**src/rtl/alu_pkg.sv**
```systemverilog
// Shared definitions for the ALU sharing block:
// op encodings, default datapath width and the sequencer state type.
package alu_pkg;

    localparam int WIDTH = 32;

    localparam logic [2:0] OP_AND = 3'b000;
    localparam logic [2:0] OP_OR  = 3'b001;
    localparam logic [2:0] OP_ADD = 3'b010;
    localparam logic [2:0] OP_SUB = 3'b110;

    typedef enum logic [1:0] {
        IDLE = 2'd0,
        EXEC = 2'd1,
        RESP = 2'd2
    } state_t;

    function automatic logic op_legal(input logic [2:0] op);
        logic ok;
        case (op)
            OP_AND, OP_OR, OP_ADD, OP_SUB: ok = 1'b1;
            default:                       ok = 1'b0;
        endcase
        return ok;
    endfunction

endpackage

```
**src/rtl/rr_arb2.sv**
```systemverilog
// Combinational two-way grant.
// Ports: valid[1:0] requests, prio (favoured id on a tie),
//        grant[1:0] one-hot grant, id (index of the grant).
module rr_arb2 (
    input  logic [1:0] valid,
    input  logic       prio,
    output logic [1:0] grant,
    output logic       id
);

    assign grant[0] = valid[0] & (~valid[1] | ~prio);
    assign grant[1] = valid[1] & (~valid[0] |  prio);
    assign id       = grant[1];

endmodule

```
**src/rtl/alu_share_arb.sv**
```systemverilog
// Round-robin sharing of one external ALU between two requesters.
// Ports: clk/rst (sync, active high); req0_*/req1_* valid/ready
//        requests with a, b, op; alu_a/alu_b/alu_op to the ALU and
//        alu_z/alu_ex back; rsp_* tagged response channel.
// Option ALU_OPCHK_EN: illegal ops bypass the ALU and answer
//        with rsp_err=1 (extra port rsp_err).
module alu_share_arb #(
    parameter int WIDTH = alu_pkg::WIDTH,
    parameter int NREQ  = 2
) (
    input  logic             clk,
    input  logic             rst,
    input  logic             req0_valid,
    output logic             req0_ready,
    input  logic [WIDTH-1:0] req0_a,
    input  logic [WIDTH-1:0] req0_b,
    input  logic [2:0]       req0_op,
    input  logic             req1_valid,
    output logic             req1_ready,
    input  logic [WIDTH-1:0] req1_a,
    input  logic [WIDTH-1:0] req1_b,
    input  logic [2:0]       req1_op,
    output logic [WIDTH-1:0] alu_a,
    output logic [WIDTH-1:0] alu_b,
    output logic [2:0]       alu_op,
    input  logic [WIDTH-1:0] alu_z,
    input  logic             alu_ex,
    output logic             rsp_valid,
    input  logic             rsp_ready,
    output logic             rsp_id,
    output logic [WIDTH-1:0] rsp_z,
`ifdef ALU_OPCHK_EN
    output logic             rsp_ex,
    output logic             rsp_err
`else
    output logic             rsp_ex
`endif
);

    import alu_pkg::*;

    state_t           state_q, state_d;
    logic             prio_q;
    logic [WIDTH-1:0] a_q, b_q;
    logic [2:0]       op_q;
    logic             id_q;

    logic [NREQ-1:0]  vld, gnt;
    logic             gid;
    logic             take, skip;
    logic [WIDTH-1:0] sel_a, sel_b;
    logic [2:0]       sel_op;

    assign vld = {req1_valid, req0_valid};

    rr_arb2 u_arb (
        .valid (vld),
        .prio  (prio_q),
        .grant (gnt),
        .id    (gid)
    );

    always_comb begin
        sel_a  = gid ? req1_a  : req0_a;
        sel_b  = gid ? req1_b  : req0_b;
        sel_op = gid ? req1_op : req0_op;
    end

    always_comb begin
        state_d    = state_q;
        req0_ready = 1'b0;
        req1_ready = 1'b0;
        take       = 1'b0;
        skip       = 1'b0;
        unique case (state_q)
            IDLE: begin
                req0_ready = gnt[0] & ~rst;
                req1_ready = gnt[1] & ~rst;
                take       = |gnt;
                if (take) state_d = EXEC;
`ifdef ALU_OPCHK_EN
                if (take && !op_legal(sel_op)) begin
                    skip    = 1'b1;
                    state_d = RESP;
                end
`endif
            end
            EXEC: state_d = RESP;
            RESP: if (rsp_ready) state_d = IDLE;
            default: state_d = IDLE;
        endcase
    end

    always_ff @(posedge clk) begin
        if (rst) begin
            state_q   <= IDLE;
            prio_q    <= 1'b0;
            a_q       <= '0;
            b_q       <= '0;
            op_q      <= 3'b000;
            id_q      <= 1'b0;
            rsp_valid <= 1'b0;
            rsp_id    <= 1'b0;
            rsp_z     <= '0;
            rsp_ex    <= 1'b0;
`ifdef ALU_OPCHK_EN
            rsp_err   <= 1'b0;
`endif
        end else begin
            state_q <= state_d;
            if (take) begin
                id_q <= gid;
                // Toggle only on a real contest.
                if (&vld) prio_q <= ~gid;
                // Rejected ops leave the ALU ports untouched.
                if (!skip) begin
                    a_q  <= sel_a;
                    b_q  <= sel_b;
                    op_q <= sel_op;
                end
            end
            if (state_q == EXEC) begin
                rsp_valid <= 1'b1;
                rsp_id    <= id_q;
                rsp_z     <= alu_z;
                rsp_ex    <= alu_ex;
`ifdef ALU_OPCHK_EN
                rsp_err   <= 1'b0;
`endif
            end
`ifdef ALU_OPCHK_EN
            if (skip) begin
                rsp_valid <= 1'b1;
                rsp_id    <= gid;
                rsp_z     <= '0;
                rsp_ex    <= 1'b0;
                rsp_err   <= 1'b1;
            end
`endif
            if (state_q == RESP && rsp_ready) rsp_valid <= 1'b0;
        end
    end

    assign alu_a  = a_q;
    assign alu_b  = b_q;
    assign alu_op = op_q;

endmodule
```
**config.mk**
```make
export PLATFORM = ihp-sg13g2
export DESIGN_NAME = alu_share_arb
export DESIGN_NICKNAME = d
export VERILOG_FILES = /design/src/rtl/alu_pkg.sv /design/src/rtl/rr_arb2.sv /design/src/rtl/alu_share_arb.sv
export SDC_FILE = /design/constraint.sdc
export NUM_CORES = 1
export LEC_CHECK = 0
export BUFFER_PORTS_ARGS = -buffer_cell sg13g2_buf_2
export CAP_MARGIN = 0
export CORE_ASPECT_RATIO = 1.75
export CORE_MARGIN = 20
export CORE_UTILIZATION = 40
export DETAILED_ROUTE_END_ITERATION = 8
export PLACE_DENSITY_LB_ADDON = 0.2
export SYNTH_ARGS = -nofsm -noshare
export SYNTH_HDL_FRONTEND = slang
export SYNTH_SLANG_ARGS = --single-unit
```
**constraint.sdc**
```tcl
create_clock -name clk -period 3.1 [get_ports clk]
set_clock_uncertainty 0.15 [all_clocks]
set_input_delay 0.155 -clock clk [delete_from_list [all_inputs] [get_ports clk]]
set_output_delay 0.155 -clock clk [all_outputs]
set_load 0.02 [all_outputs]
```
==> out/qor.csv <==
metric,value,unit
relSlewSlack,87.5,%
grt_max_degree,17,
ys_warn_count,1,
grt_pass1_wl,47.4,mm
drive_gt1_share,25.3,%
htreeDepth,4,
ir_drop,3.78,mV
synth-compound-area-share,26.6,%
drtIter0Drc,404,
vias,6551,
cts_resized,0,
violations,fanout limit,
critPathCaptureType,output pin,
die_w,165,um
ant_nets,0,
initial_utilization,40.8,%
min_path_type,input port to flop,
yosysSeqAreaShare,47.3,%
syn-cell-area,11000,um^2
yosys.area_share.simple,11.9,%
leakage,0.782,uW
max_cap_viol_count,0,
maxSlewViolCount,0,
fmax,580,MHz
finalCriticalPeriod,1720,ps
worstSetupStartpointType,flop,
final_cell_mix,"buf_2 (277), a221oi_1 (134), buf_1 (108)",
n_antenna_cell,0,
setup_viol,0,
arrival,1420,ps
synth-seq-cells,106,
final-instance-count-excl-fill,1187,
cts_tree,built,
criticalPathCategory,flop to output pin,
portBuffers,275,
cts-root-buf,buf_8,
fin_crit_sh,55.6,%
wl_metal3,14.6,mm
max_slew.worst_pin.slew,313,ps
clkTransAtPathRegs,30,ps
fin_setup_tns,0,ps
syn_avg_cell_area,16.7,um^2
yosysUniqueCellTypes,25,
ios,276,
rows,57,
cts_inserted_buffers,17,
track_usage,9.83,%
rsz0062_at_grt,no,
area_growth,48.5,%
grt_overflow,0,
synth_cells,656,
grt_pass1_vias,6684,
drc,0,
die_area,42800,um^2
final_nets,1355,
dp.cells,1062,
clock_path_buffers,2,
place_area,13900,um^2
hold_viol,0,
coreArea,26900,um^2
status,"finished, violations left",
synth_comb_area_leader,compound AO/OA/AOI/OAI gates,
metal2Wirelength,16.1,mm
cellPowerDensity,243,nW/um^2
hpwl,24.9,mm
fp.dieH,259,um
post_drt_wl_per_cell,26.7,um
avgViaCountPerCell,5.52,
cp_max_fo,8,
cts_setup_buffers,0,
drt-pass1-iter-count,5,
drv_fanout,1,
synth_mux_area_share,0,%
gp_congestion,0.594,
clk_latency,300,ps
post-route-cell-area,16300,um^2
wl_metal4,940,um
clock-sinks,106,
wirelength,31.7,mm
final_common_cell,buf_2,
antenna_found_initial,0,
taps,0,
synth_xor_area_share,0,%
required,2790,ps
==> through the flow <==
stage	power, uW	utilization, %	worst slack (ps)	hold slack (ps)
4_1_cts	3990	60.6	1360	8.69
5_1_grt	4120	60.6	1260	12.8
3_3_place_gp	2700	51.5	1390	133
2_1_floorplan	2480	-	1940	111
6_report	3960	60.6	1380	32.4
3_5_place_dp	2700	51.5	1320	137
==> worst max-delay path, cell delays in order (launching register included) <==
cell and delay, ps:
dfrbpq_1 220, or2_1 220, buf_1 180, buf_1 170
nor4_1 160, buf_2 150
==> what timing repair did <==
| item | 4_1_cts | 5_1_grt |
|---|---|---|
| hold buffers | 102 | 0 |
| hold endpoints to repair | 102 | 0 |
| setup endpoints to repair | 0 | 0 |
==> final cells by class <==
cell class              instances  area, um^2
fillers                      1415       10600
flip-flops and latches        106        5190
repair buffers                487        4960
multi-input cells             396        4220
tie cells                     106         769
clock buffers                  17         749
inverters                      69         381
clock inverters                 6        32.7
==> sequential cells by signal, summed over array words and instances (netlist names) <==
| signal | flops |
|---|---|
| alu_a | 32 |
| alu_b | 32 |
| rsp_z | 32 |
| alu_op | 3 |
| state_q | 2 |
| id_q | 1 |
| prio_q | 1 |
| rsp_ex | 1 |
| rsp_id | 1 |
| rsp_valid | 1 |
==> report_power, final <==
group / internal, uW / switching (uW)
Clock: 778 / 414
Combinational: 319 / 388
Sequential: 2020 / 43.6
Total: 3120 / 846
==> cell usage after synthesis <==
cell type,count,share of area [%]
nand2b_1,2,0.17
nor2_2,2,0.20
nor4_1,2,0.20
or2_1,1,0.083
nor2b_2,1,0.12
o21ai_1,70,5.8
nand3_1,1,0.083
inv_1,68,3.4
dfrbpq_1,106,47
nor3_1,1,0.083
buf_16,1,0.41
tiehi,1,0.066
nand2b_2,2,0.26
buf_4,24,3.2
nor2b_1,3,0.25
buf_2,25,2.1
buf_1,15,0.99
or3_1,1,0.12
and2_1,68,5.6
inv_4,1,0.099
a21oi_1,37,3.1
buf_8,19,4.1
nand2_1,70,4.6
nor2_1,1,0.066
a221oi_1,134,18
==> path summary, 6_finish.rpt <==
check	from	end	slack, ps	depth (start not counted)
setup / recovery	state_q[1]	req0_ready	1380	5
hold / removal	req0_valid	id_q	30	4
setup reg to reg	state_q[1]	alu_b[13]	1510	6
hold reg to reg	rsp_z[0]	rsp_z[0]	140	2
==> per-layer routing <==
metal	track usage (%)	part of all wire [%]	vias up
Metal5	0	0	-
Metal4	0.137	3.0	0
Metal2	24.3	51	2978
Metal1	-	-	3405
Metal3	15.7	46	168
==> cell families after synthesis <==
group | count (synthesis)
AO/OA/AOI/OAI | 241
buffers and inverters | 153
flip-flops | 106
other | 1
AND/OR/NAND/NOR | 155
Power figures use the tool's default switching activity.
